$ cat src/rtl/lc3_mem_arbiter.sv
// LC-3 main-memory arbiter: shares one fixed-latency memory port between the
// CPU memory interface (MAR/MDR/MIO_EN/R_W) and a debug/loader port.
// One access in flight at a time. Contention is resolved round-robin, and each
// completed access returns a one-cycle ready pulse (the CPU's R signal).
// MEM_LAT must lie in 1..15 so that the access counter fits in 4 bits.
module lc3_mem_arbiter #(
  parameter int ADDR_W  = 16,
  parameter int DATA_W  = 16,
  parameter int MEM_LAT = 2
) (
  input  logic              clk,
  input  logic              rst,
  input  logic              cpu_req,
  input  logic              cpu_we,
  input  logic [ADDR_W-1:0] cpu_addr,
  input  logic [DATA_W-1:0] cpu_wdata,
  output logic              cpu_rdy,
  output logic [DATA_W-1:0] cpu_rdata,
  input  logic              dbg_req,
  input  logic              dbg_we,
  input  logic [ADDR_W-1:0] dbg_addr,
  input  logic [DATA_W-1:0] dbg_wdata,
  output logic              dbg_rdy,
  output logic [DATA_W-1:0] dbg_rdata,
  output logic              mem_en,
  output logic              mem_we,
  output logic [ADDR_W-1:0] mem_addr,
  output logic [DATA_W-1:0] mem_wdata,
  input  logic [DATA_W-1:0] mem_rdata
);

  typedef enum logic [1:0] {
    S_IDLE = 2'd0,
    S_BUSY = 2'd1,
    S_DONE = 2'd2
  } state_e;

  typedef enum logic {
    G_CPU = 1'b0,
    G_DBG = 1'b1
  } grant_e;

  localparam logic [3:0] CNT_INIT = 4'(MEM_LAT - 1);

  state_e            state_q, state_d;
  grant_e            owner_q, owner_d;
  grant_e            last_q, last_d;
  grant_e            grant;
  logic              we_q, we_d;
  logic [ADDR_W-1:0] addr_q, addr_d;
  logic [DATA_W-1:0] wdata_q, wdata_d;
  logic [3:0]        cnt_q, cnt_d;
  logic [DATA_W-1:0] cpu_rdata_q, cpu_rdata_d;
  logic [DATA_W-1:0] dbg_rdata_q, dbg_rdata_d;

  // Arbitration choice: a lone requester wins; under contention the port that
  // was not served last wins.
  always_comb begin
    grant = G_CPU;
    if (cpu_req && dbg_req) begin
      grant = (last_q == G_CPU) ? G_DBG : G_CPU;
    end else if (dbg_req) begin
      grant = G_DBG;
    end
  end

  // Next-state logic: grant in IDLE, count the access down in BUSY, and
  // pulse ready in DONE.
  always_comb begin
    // NOTE: every variable gets its hold value first, so no path through the
    // case statement can leave one unassigned and infer a latch.
    state_d     = state_q;
    owner_d     = owner_q;
    last_d      = last_q;
    we_d        = we_q;
    addr_d      = addr_q;
    wdata_d     = wdata_q;
    cnt_d       = cnt_q;
    cpu_rdata_d = cpu_rdata_q;
    dbg_rdata_d = dbg_rdata_q;

    unique case (state_q)
      S_IDLE: begin
        if (cpu_req || dbg_req) begin
          owner_d = grant;
          last_d  = grant;
          cnt_d   = CNT_INIT;
          state_d = S_BUSY;
          if (grant == G_DBG) begin
            we_d    = dbg_we;
            addr_d  = dbg_addr;
            wdata_d = dbg_wdata;
          end else begin
            we_d    = cpu_we;
            addr_d  = cpu_addr;
            wdata_d = cpu_wdata;
          end
        end
      end
      S_BUSY: begin
        if (cnt_q == 4'd0) begin
          // Memory read data is valid in the last access cycle only.
          if (!we_q) begin
            if (owner_q == G_DBG) dbg_rdata_d = mem_rdata;
            else                  cpu_rdata_d = mem_rdata;
          end
          state_d = S_DONE;
        end else begin
          cnt_d = cnt_q - 4'd1;
        end
      end
      S_DONE:  state_d = S_IDLE;
      default: state_d = S_IDLE;
    endcase
  end

  // State and latched-request registers. Reset aborts any in-flight access.
  always_ff @(posedge clk or posedge rst) begin
    if (rst) begin
      // NOTE: every register here has a defined reset value, so all outputs
      // are 0 while reset is held, including the read-data holding registers.
      state_q     <= S_IDLE;
      owner_q     <= G_CPU;
      last_q      <= G_DBG;
      we_q        <= 1'b0;
      addr_q      <= '0;
      wdata_q     <= '0;
      cnt_q       <= '0;
      cpu_rdata_q <= '0;
      dbg_rdata_q <= '0;
    end else begin
      // NOTE: non-blocking updates let every register sample the old values
      // together, which models real flip-flops.
      state_q     <= state_d;
      owner_q     <= owner_d;
      last_q      <= last_d;
      we_q        <= we_d;
      addr_q      <= addr_d;
      wdata_q     <= wdata_d;
      cnt_q       <= cnt_d;
      cpu_rdata_q <= cpu_rdata_d;
      dbg_rdata_q <= dbg_rdata_d;
    end
  end

  // Outputs decode registered state only, so there is no path from the
  // request inputs. The memory bus is held at zero outside BUSY.
  assign mem_en    = (state_q == S_BUSY);
  assign mem_we    = mem_en && we_q;
  assign mem_addr  = mem_en ? addr_q  : '0;
  assign mem_wdata = mem_en ? wdata_q : '0;
  assign cpu_rdy   = (state_q == S_DONE) && (owner_q == G_CPU);
  assign dbg_rdy   = (state_q == S_DONE) && (owner_q == G_DBG);
  assign cpu_rdata = cpu_rdata_q;
  assign dbg_rdata = dbg_rdata_q;

endmodule

$ cat config.mk
export PLATFORM = ihp-sg13g2
export DESIGN_NAME = lc3_mem_arbiter
export DESIGN_NICKNAME = d
export VERILOG_FILES = /design/src/rtl/lc3_mem_arbiter.sv
export SDC_FILE = /design/constraint.sdc
export NUM_CORES = 1
export LEC_CHECK = 0
export BUFFER_PORTS_ARGS = -buffer_cell sg13g2_buf_2
export CAP_MARGIN = 20
export CORE_ASPECT_RATIO = 1.1
export CORE_MARGIN = 25
export CORE_UTILIZATION = 52
export DETAILED_ROUTE_END_ITERATION = 10
export HOLD_SLACK_MARGIN = 0.03
export PLACE_DENSITY = 0.88
export SLEW_MARGIN = 20
export SYNTH_ARGS = -nofsm -noshare
export SYNTH_HDL_FRONTEND = slang
export SYNTH_SLANG_ARGS = --single-unit
$ cat constraint.sdc
create_clock -name clk -period 3.22 [get_ports clk]
set_clock_uncertainty 0.15 [all_clocks]
set_input_delay 0.483 -clock clk [delete_from_list [all_inputs] [get_ports clk]]
set_output_delay 0.483 -clock clk [all_outputs]
set_load 0.01 [all_outputs]
# == Yosys cells after proc, flatten, opt, wreduce, memory -nomap -nowiden ==
# Cells that the tools add are included.
# op_classes
n_bitwise,2
n_addsub,1
n_reduce_logical,13
muxes,14
eq_ne,5
# ops
cell,n
two-way mux 16 bit,4
two-way mux 4 bit,2
one-hot mux 4 bit (2 select lines),1
AND reduction 4 bit,2
logical AND 1 bit,4
logical NOT 4 bit,1
two-way mux 1 bit,4
two-way mux 2 bit,2
"!= test 2 bit, second input constant",2
one-hot mux 2 bit (2 select lines),1
AND reduction 2 bit,2
"subtractor 4 x 1 -> 4 bit, second input constant",1
AND reduction 3 bit,1
"equality test 2 x 1 -> 1 bit, second input constant",1
"equality test 2 bit, second input constant",1
logical NOT 2 bit,1
"!= test 2 x 1 -> 1 bit, second input constant",1
NOT 1 bit,2
nonzero test 2 bit,1
logical OR 1 bit,1
# totals
out_inout_bits,68
in_bits,86
reg_bits,73
elab_cells,44

# == Longest topological paths before layout ==
# Gate-level depths: netlist (run 1).
# depth
depth_word,3
depth_mapped,6
mapped_depth_nobuf,5

# == Worst setup path before layout (run 1) ==
# No wires, ideal clock.
# synth_path
kind,flip-flop to output port
start,reg state_q[1]
end,out mem_addr[12]
arrival_time_ns,0.798
required_time_ns,2.587
path_stages_with_launch,6
n_path_buf,2
slack_ns,1.789
path_cell_list,dfrbpq_1 -> nand2b_2 -> inv_1 -> buf_1 -> buf_1 -> and2_1
# synth_via
elab_chain_len,2
# synth_rtl
element,line,source
"start, declared",45,"state_e state_q, state_d;"
"start signal, assigned",134,state_q <= state_d;
equality test 2 x 1 -> 1 bit,148,assign mem_en = (state_q == S_BUSY);
two-way mux 16 bit,150,assign mem_addr = mem_en ? addr_q : '0;
"end, declared",27,"output logic [ADDR_W-1:0] mem_addr,"
# No other way between the ends.

# == Worst setup path after layout (run 1) ==
# layout_path
start,reg state_q[1]
end,out mem_wdata[7]
# layout_via
elab_chain_len,2
# layout_rtl
element,line,source
equality test 2 x 1 -> 1 bit,148,
two-way mux 16 bit,151,assign mem_wdata = mem_en ? wdata_q : '0;
"end, declared",28,"output logic [DATA_W-1:0] mem_wdata,"
# No other way between the ends.

==> results of run 1 <==
flip-flops by register name, summed over array words and instances, names as in the netlist:
name       flops
addr_q        16
cnt_q          4
cpu_rdata     16
dbg_rdata     16
last_q         1
owner_q        1
state_q        2
wdata_q       16
we_q           1
path summary, 6_finish.rpt:
check	from	endpoint	slack (ns)	cells past startpoint
worst max-delay path	state_q[1]	mem_wdata[7]	1.21	6
worst min-delay path	dbg_wdata[12]	wdata_q[12]	0.16	3
worst max register to register	cnt_q[0]	cpu_rdata[9]	1.52	6
worst min register to register	addr_q[1]	addr_q[1]	0.16	2
max in group asynchronous	rst	cpu_rdata[15]	1.83	5
min in group asynchronous	rst	dbg_rdata[1]	0.34	2
final cells by class:
class	instances	area [um^2]
Clock buffer	17	392
Clock inverter	7	38.1
Fill cell	496	3260
Inverter	5	27.2
Multi-Input combinational cell	197	2060
Sequential cell	73	3580
Timing Repair Buffer	189	1650
report_power, final:
group          internal, mW  switching (mW)
sequential             1.83           0.156
clock                 0.380           0.237
combinational         0.548           0.537
total                  2.76           0.929
cells in the mapped netlist (2+ instances only):
library cell / count / area [um^2]
sg13g2_nor3_1: 2 / 18.1
sg13g2_and3_1: 3 / 38.1
sg13g2_nand3b_1: 2 / 25.4
sg13g2_inv_1: 5 / 27.2
sg13g2_and2_1: 34 / 308
sg13g2_nand3_1: 5 / 45.4
sg13g2_dfrbpq_1: 73 / 3580
sg13g2_o21ai_1: 2 / 18.1
sg13g2_a21o_1: 3 / 38.1
sg13g2_nor2_1: 3 / 21.8
sg13g2_nand2_1: 69 / 501
sg13g2_buf_1: 17 / 123
sg13g2_mux2_1: 32 / 581
sg13g2_buf_8: 3 / 70.8
sg13g2_a22oi_1: 34 / 369
metal layers:
metal / wire, um / part of all wire
Metal2: 6770 / 0.48
Metal5: 0 / 0
Metal3: 7110 / 0.51
Metal4: 139 / 0.0099
cell families after synthesis:
| kind of cell | after synthesis | synth area share |
|---|---|---|
| buffers and inverters | 25 | 0.0378 |
| multiplexers | 32 | 0.0992 |
| AO/OA/AOI/OAI | 39 | 0.0726 |
| flip-flops | 73 | 0.611 |
| AND/OR/NAND/NOR | 126 | 0.180 |
tightest hold or removal path, cell delays in order:
cell	delay (ns)
sg13g2_buf_2	0.06
sg13g2_nand2_1	0.03
sg13g2_nand2_1	0.04
through the flow:
stage / power [mW] / util / hold slack [ns] / cell area (um^2) / cells
6_report: 3.69 / 0.704 / 0.161 / 7740 / 488
5_1_grt: 3.89 / 0.704 / 0.138 / 7740 / 488
4_1_cts: 3.72 / 0.704 / 0.148 / 7740 / 488
3_5_place_dp: 3.10 / 0.665 / 0.156 / 7310 / 464
3_3_place_gp: 3.06 / 0.665 / 0.151 / 7310 / 464
2_1_floorplan: 2.60 / - / 0.126 / 5860 / 295
cells in the final DEF (no fill, tap or decap), drive strengths merged, types with 2 or more instances in the layout:
master,count
nor2,3
inv,12
buf,206
mux2,32
nand3,5
and2,34
a22oi,34
nand3b,2
nand2,70
o21ai,2
nor3,3
nand2b,2
dfrbpq,73
and3,3
a21o,3
==> reports/summary.log, run 1 <==
INFO  critical_path  cp_slowest_stage_delay=0.19ns
INFO  yosys          synth_warn=1
INFO  clock_tree     clk_pin_slew=0.03ns
INFO  sta            hold_violations=0
INFO  yosys          synthesis.area=5860um^2
INFO  global_routing groute.layer.metal4.usage=0
INFO  run_status     result_of_the_run=finished with violations
INFO  route          detail_route.iter0.violations=163
INFO  placement      post-place-ws=1.38ns
INFO  sta            timing.final.crit_share=0.624
INFO  floorplan      dieHeight=161um
INFO  global_routing global_route.overflow_total=0
INFO  global_routing antenna_found_initial=0
INFO  worst_hold_path worst_min_delay_path_class=in2reg
INFO  clock_tree     tritoncts=done
INFO  floorplan      initial_utilization=0.533
INFO  floorplan      coreArea=11000um^2
INFO  global_routing grtUsageTotal=0.0792
INFO  placement      dp.final_hpwl=11.8mm
INFO  sta            layout_setup_ws=1.21ns
INFO  power          power-per-cell-area=476nW/um^2
INFO  yosys          syn_area_per_cell=19.9um^2
INFO  global_routing grt_busiest_layer=Metal2
INFO  critical_path  crit_fanout=8
INFO  clock_tree     post_cts_resized=0
INFO  floorplan      num_io_pins=154
INFO  clock_tree     cts_hold_buffers=0
INFO  critical_path  cp.required=2.59ns
INFO  flow_run       max-cap-violations=0
INFO  layout         area_growth=32.2%
INFO  route          avg_vias_per_cell=5.63
INFO  critical_path  worst_ep_arrival_time=1.38ns
INFO  sta            setup_violations=0
INFO  power          p_leak=264nW
INFO  clock_tree     insertion_delay=0.33ns
INFO  yosys          cell_count_after_synthesis=295
INFO  global_routing first_global_vias=2983
INFO  sta            worstMarginPinSlew=0.369ns
INFO  critical_path  path_cells=nand2b_2, inv_1, buf_1, buf_1, and2_1, buf_2
INFO  floorplan      std_cell_rows=29
INFO  sta            period_needed=2.01ns
INFO  critical_path  critical_path.slowest_cell=sg13g2_dfrbpq_1
INFO  yosys          syn_nets=381
INFO  layout         drive_gt1_frac=0.355
INFO  route          drc=0
INFO  clock_tree     num_clock_sinks=73
INFO  run_status     failed_checks=fanout limit
INFO  sta            relSlewSlack=0.853
INFO  yosys          ys_ff_latch=73
INFO  yosys          synth_sequential_area_ratio=0.611
INFO  critical_path  critPathCaptureType=output pin
INFO  route          routed_wl=14.0mm
INFO  layout         antenna_cells_inserted=0
INFO  sta            achievable-frequency=498MHz
INFO  layout         num-nets-final=569
INFO  sta            fin_setup_tns=0ns
INFO  critical_path  cp_num_buf_inv=4
INFO  floorplan      floorplan.die_area=24400um^2
INFO  clock_tree     h-tree-depth=4
INFO  critical_path  setup.worst_path.start_class=flop
INFO  clock_tree     cts_setup_buffers=0
INFO  global_routing grt_pass1_wl=20.8mm
INFO  power          max-vdd-ir-drop=7.63mV
INFO  sta            report.final.slew_viol_count=0
INFO  critical_path  worst-setup-path-type=reg2out
INFO  global_routing grt_start_max_net_pins=17
INFO  sta            rsz0062_at_grt=false
INFO  clock_tree     numCtsBuffers=17
INFO  route          detailroute.via_count=2745
INFO  sta            pins_over_their_fanout_limit=1
INFO  yosys          yosys.cell_types.count=23
INFO  floorplan      die_width=151um
INFO  clock_tree     cts.path.max_buffers=2
INFO  critical_path  worst_path_dominant_cell_family=buffers and inverters
INFO  placement      buffer_ports.inserted=153
INFO  clock_tree     cts.root.buffer_cell=sg13g2_buf_4
INFO  global_routing grt_use_metal2=0.181
INFO  floorplan      tap-cell-count=0
INFO  global_routing globalRoutemetal3Util=0.139
INFO  route          drt_pass1_iterations=4
INFO  yosys          ys_dominant_reg_cell=sg13g2_dfrbpq_1
INFO  route          detail-route-antenna-nets=0
INFO  route          wire_per_inst=28.7um
INFO  placement      gp_congestion=0.584
INFO  critical_path  cp_common_cell=sg13g2_buf_1
(Power assumes the default switching activity.)
==> inputs of run 2 (changes only) <==
CORE_UTILIZATION = 49   (was 52)
PLACE_DENSITY = 0.83   (was 0.88)
clock period = 2 ns   (was 3.22 ns; I/O delays follow)
==> run 2 against run 1 <==
Net effect:
- the flow still finishes with violations (fanout limit)
- first-iteration DRC count up 63%
- clock power up 65%
- hold slack worse by 0.076 ns
- non-clock buffer count up 90
- cell area up 18%
- combinational power up 120%
- core utilization up 10 points
- largest cell class unchanged
- total power up 80%
- sequential share of layout area down 7.0 points
- die area up 4.1%
==> reports/summary.log, run 2 (synthesized netlist as in run 1, its figures left out) <==
INFO  run_status     result_of_the_run=finished with violations
INFO  run_status     failed_checks=fanout limit
INFO  worst_hold_path holdCritStartpoint=cpu_addr[1]
INFO  global_routing first_global_vias=3590
INFO  worst_hold_path worst_min_delay_path_class=in2reg
INFO  placement      post-place-ws=0.547ns
INFO  floorplan      initial_utilization=0.515
INFO  critical_path  cp_common_cell=sg13g2_buf_1
INFO  layout         mostFrequentLayoutCell=sg13g2_buf_2
INFO  power          finalPower=6.65mW
INFO  sta            achievable-frequency=528MHz
INFO  sta            worstMarginPinSlew=0.296ns
INFO  floorplan      floorplan.die_area=25400um^2
INFO  route          routed_wl=19.1mm
INFO  layout         drive_gt1_frac=0.304
INFO  global_routing antenna_found_initial=0
INFO  critical_path  crit_start=state_q[0]
INFO  clock_tree     cts.root.buffer_cell=sg13g2_buf_4
INFO  placement      gp_congestion=0.587
INFO  critical_path  path_cells=nor2_1, and3_1, buf_1, buf_1, a22oi_1, nand2_1, dlygate4sd3_1
INFO  clock_tree     num_clock_sinks=73
INFO  power          power-per-cell-area=728nW/um^2
INFO  critical_path  cp.required=2.06ns
INFO  sta            layout_setup_ws=0.105ns
INFO  sta            report.final.slew_viol_count=0
INFO  critical_path  crit_fanout=8
INFO  clock_tree     post_cts_resized=0
INFO  sta            relSlewSlack=0.882
INFO  clock_tree     h-tree-depth=4
INFO  sta            setup_violations=0
INFO  layout         most-common-layout-cells=156 x sg13g2_buf_2, 81 x sg13g2_dlygate4sd3_1, 73 x sg13g2_dfrbpq_1
INFO  clock_tree     clk_pin_slew=0.03ns
INFO  power          max-vdd-ir-drop=11.2mV
INFO  floorplan      tap-cell-count=0
INFO  layout         final_cells=578
INFO  layout         antenna_cells_inserted=0
INFO  global_routing global_route.overflow_total=0
INFO  global_routing grt_start_max_net_pins=17
INFO  critical_path  timing.rr.start=state_q[0]
INFO  sta            timing.final.crit_share=0.948
INFO  route          detail-route-antenna-nets=0
INFO  critical_path  critical_path.slowest_cell=sg13g2_dlygate4sd3_1
INFO  sta            hold_violations=0
INFO  global_routing grt_pass1_wl=27.9mm
INFO  sta            fin_setup_tns=0ns
INFO  clock_tree     insertion_delay=0.33ns
INFO  critical_path  worst-setup-path-type=reg2reg
INFO  layout         final.fill_count=393
INFO  critical_path  setup.worst_path.start_class=flop
INFO  sta            period_needed=1.90ns
INFO  floorplan      coreArea=11400um^2
INFO  route          wire_per_inst=33.1um
INFO  global_routing grtUsageTotal=0.102
INFO  route          drc=0
INFO  sta            pins_over_their_fanout_limit=1
INFO  floorplan      die_width=154um
INFO  power          p_leak=238nW
INFO  clock_tree     tritoncts=done
INFO  route          detailroute.via_count=3493
INFO  route          detail_route.iter0.violations=266
INFO  clock_tree     cts.path.max_buffers=2
INFO  placement      place.detailed.instances=470
INFO  critical_path  cp_slowest_stage_delay=0.38ns
INFO  clock_tree     numCtsBuffers=17
INFO  floorplan      std_cell_rows=29
INFO  route          drt_pass1_iterations=5
INFO  critical_path  worst_ep_arrival_time=1.96ns
INFO  floorplan      dieHeight=165um
INFO  floorplan      num_io_pins=154
INFO  placement      dp.final_hpwl=12.3mm
INFO  layout         num-nets-final=659
INFO  sta            rsz0062_at_grt=false
INFO  route          avg_vias_per_cell=6.04
INFO  layout         area_growth=56.0%
INFO  placement      buffer_ports.inserted=153
INFO  flow_run       max-cap-violations=0
INFO  critical_path  critPathCaptureType=flop
INFO  layout         postLayoutCoreUtil=0.804
-- run 2: path summary, 6_finish.rpt --
check,end,cells after the start,slack [ns]
hold / removal,addr_q[1],3,0.09
hold reg to reg,cnt_q[3],1,0.17
setup reg to reg,addr_q[13],7,0.10
setup / recovery,addr_q[13],7,0.10
max in group asynchronous,wdata_q[15],4,0.99
min in group asynchronous,cpu_rdata[13],2,0.15
-- run 2: layout make-up --
class	instances	area [um^2]	area share
clock inverters	7	38.1	0.00417
multi-input cells	197	2060	0.225
repair buffers	279	3040	0.333
inverters	5	27.2	0.00298
flip-flops and latches	73	3580	0.391
clock buffers	17	392	0.0429
-- run 2: timing repair --
action                                 CTS  global route
setup endpoints to repair                0             1
endpoints found under the hold margin   65             1
setup buffers                            0             3
hold buffers                            80             1
-- run 2: critical path, delay by kind of cell, from the launching register on --
kind,cells,cell delay [ns]
and+or+nand+nor,3,0.51
AOI/OAI and AO/OA,1,0.13
DFF,1,0.21
buffers and inverters,3,0.78
-- run 2: stage by stage --
| step | cell area [um^2] | hold slack [ns] |
|---|---|---|
| floorplan | 5860 | 0.126 |
| global placement | 7360 | 0.146 |
| detailed placement | 7360 | 0.155 |
| CTS | 9100 | 0.0353 |
| global route | 9140 | 0.0667 |
| finish | 9140 | 0.0855 |
-- run 2: routing by layer --
layer | part of all wire | wire length [um] | track usage
Metal5 | 0.0026 | 49 | 0
Metal4 | 0.073 | 1390 | 0.0155
Metal3 | 0.43 | 8290 | 0.151
Metal2 | 0.49 | 9410 | 0.256
-- run 2: report_power, final --
| group | total (mW) | internal [mW] | switching (mW) |
|---|---|---|---|
| Sequential | 3.23 | 2.95 | 0.281 |
| Combinational | 2.40 | 1.34 | 1.05 |
| Clock | 1.02 | 0.613 | 0.407 |
==> inputs of run 3 (changes only) <==
clock period = 1.9 ns   (was 2 ns; I/O delays follow)
==> run 3 against run 2 <==
Net effect:
- the flow still finishes with violations (fanout limit)
- register-to-register slack better by 0.05 ns
- critical path type is now reg2out
- critical path depth fell by 1
- global-route usage is 0.28 points lower
- highest routed layer is now Metal4
- first-iteration DRC count grew 2.3%
==> reports/summary.log, run 3 (synthesized netlist as in run 1, its figures left out) <==
INFO  power          share_clk_of_total_power=0.151
INFO  critical_path  crit_fanout=8
INFO  critical_path  worst_path_dominant_cell_family=buffers and inverters
INFO  power          switching_power=1.79mW
INFO  power          register_share_of_total_power=0.486
INFO  placement      gp_congestion=0.596
INFO  route          detail-route-antenna-nets=0
INFO  critical_path  path_cells=nand2b_2, inv_2, buf_1, buf_1, and2_1, buf_2
INFO  critical_path  cp_common_cell=sg13g2_buf_1
INFO  route          drt_pass1_iterations=5
INFO  placement      buffer_ports.inserted=153
INFO  critical_path  cp.required=1.46ns
INFO  clock_tree     numCtsBuffers=17
INFO  critical_path  timing.rr.start=state_q[0]
INFO  global_routing first_global_vias=3431
INFO  global_routing antenna_found_initial=0
INFO  power          power-per-cell-area=763nW/um^2
INFO  global_routing grt_use_metal2=0.252
INFO  flow_run       max-cap-violations=0
INFO  sta            setup_violations=0
INFO  global_routing grt_start_max_net_pins=17
INFO  clock_tree     tritoncts=done
INFO  clock_tree     cts.path.max_buffers=2
INFO  layout         area_growth=55.9%
INFO  floorplan      std_cell_rows=29
INFO  sta            rsz0062_at_grt=false
INFO  critical_path  worst-setup-path-type=reg2out
INFO  sta            relSlewSlack=0.893
INFO  power          max-vdd-ir-drop=8.27mV
INFO  critical_path  critPathCaptureType=output pin
INFO  floorplan      dieHeight=165um
INFO  sta            worstMarginPinSlew=0.269ns
INFO  floorplan      initial_utilization=0.515
INFO  critical_path  cp_num_buf_inv=4
INFO  sta            achievable-frequency=568MHz
INFO  power          p_leak=241nW
INFO  global_routing grt_pass1_wl=26.7mm
INFO  sta            hold_violations=0
INFO  layout         drive_gt1_frac=0.315
INFO  layout         mostFrequentLayoutCell=sg13g2_buf_2
INFO  route          drc=0
INFO  sta            period_needed=1.76ns
INFO  route          detail_route.iter0.violations=272
INFO  power          comb_power_share=0.363
INFO  power          cellInternalPower=5.18mW
INFO  route          detailroute.via_count=3379
INFO  critical_path  worst_ep_arrival_time=1.32ns
INFO  run_status     failed_checks=fanout limit
INFO  layout         design_area=9130um^2
INFO  layout         most-common-layout-cells=159 x sg13g2_buf_2, 83 x sg13g2_dlygate4sd3_1, 73 x sg13g2_dfrbpq_1
INFO  placement      place.detailed.instances=467
INFO  placement      post_placement_cell_area=7340um^2
INFO  clock_tree     clk_pin_slew=0.03ns
INFO  route          wire_per_inst=32.4um
INFO  sta            fin_setup_tns=0ns
INFO  clock_tree     insertion_delay=0.33ns
INFO  global_routing globalRoutemetal3Util=0.149
INFO  critical_path  cp_slowest_stage_delay=0.22ns
INFO  sta            report.final.slew_viol_count=0
INFO  power          p_sw_frac=0.257
INFO  sta            finalHoldWorstSlack=0.151ns
INFO  placement      dp.final_hpwl=12.3mm
INFO  global_routing grtUsageTotal=0.0991
INFO  clock_tree     num_clock_sinks=73
INFO  clock_tree     cts_setup_buffers=0
INFO  floorplan      die_width=154um
INFO  global_routing grt_busiest_layer=Metal2
INFO  sta            timing.final.crit_share=0.926
INFO  worst_hold_path worst_min_delay_path_class=in2reg
INFO  critical_path  setup.worst_path.start_class=flop
INFO  worst_hold_path holdCritStartpoint=dbg_req
INFO  route          avg_vias_per_cell=5.89
INFO  layout         postLayoutCoreUtil=0.804
INFO  global_routing groute.layer.metal4.usage=0.00987
INFO  clock_tree     h-tree-depth=4
INFO  critical_path  crit_start=state_q[0]
INFO  floorplan      num_io_pins=154
INFO  layout         final_cells=574
INFO  layout         num-nets-final=655
INFO  critical_path  critical_path.slowest_cell=sg13g2_dfrbpq_1
INFO  layout         antenna_cells_inserted=0
INFO  sta            pins_over_their_fanout_limit=1
INFO  floorplan      coreArea=11400um^2
INFO  run_status     result_of_the_run=finished with violations
INFO  route          routed_wl=18.6mm
INFO  global_routing global_route.overflow_total=0
INFO  clock_tree     cts.root.buffer_cell=sg13g2_buf_4
INFO  floorplan      tap-cell-count=0
INFO  floorplan      floorplan.die_area=25400um^2
-- run 3: area by class of cell --
class / instances / area (um^2)
clock inverter: 7 / 38.1
inverter: 5 / 30.8
timing repair buffer: 275 / 3040
multi-input combinational: 197 / 2060
sequential: 73 / 3580
clock buffer: 17 / 392
fill: 380 / 2230
-- run 3: metal layers --
metal | routed length, um | part of all wire | vias up
Metal4 | 1300 | 0.070 | 0
Metal1 | - | - | 1624
Metal3 | 8130 | 0.44 | 174
Metal2 | 9140 | 0.49 | 1581
Metal5 | 0 | 0 | -
-- run 3: path summary, 6_finish.rpt --
kind | end | slack [ns] | cells past startpoint
setup / recovery | mem_addr[2] | 0.14 | 6
hold / removal | owner_q | 0.15 | 3
setup reg to reg | wdata_q[13] | 0.15 | 7
hold reg to reg | cnt_q[3] | 0.16 | 1
max in group asynchronous | wdata_q[11] | 0.64 | 5
min in group asynchronous | dbg_rdata[9] | 0.42 | 3
-- run 3: worst register-to-register path, stage delays in order (launching register included) --
cell                  delay (ns)
sg13g2_dfrbpq_1             0.21
sg13g2_nor2_1               0.14
sg13g2_and3_1               0.23
sg13g2_buf_1                0.18
sg13g2_buf_1                0.19
sg13g2_nand2_1              0.08
sg13g2_nand2_1              0.06
sg13g2_dlygate4sd3_1        0.38
-- run 3: per-stage QoR --
stage / setup WS (ns) / total power [mW]
6_report: 0.141 / 6.97
5_1_grt: 0.0138 / 7.30
3_5_place_dp: 0.448 / 5.26
3_3_place_gp: 0.495 / 5.19
4_1_cts: 0.0864 / 6.86
2_1_floorplan: 0.623 / 4.40
-- run 3: power by group through the flow --
stage / Clock [mW] / Sequential [mW] / Combinational (mW)
global placement: 0 / 3.37 / 1.82
floorplan: 0 / 3.38 / 1.02
finish: 1.05 / 3.39 / 2.53
detailed placement: 0 / 3.38 / 1.88
CTS: 1.07 / 3.37 / 2.42
global route: 1.13 / 3.45 / 2.72
-- run 3: repair_timing --
item	CTS	global route
hold buffers	83	0
resized for setup	0	4
hold endpoints to repair	66	0
endpoints found under the setup margin	0	21
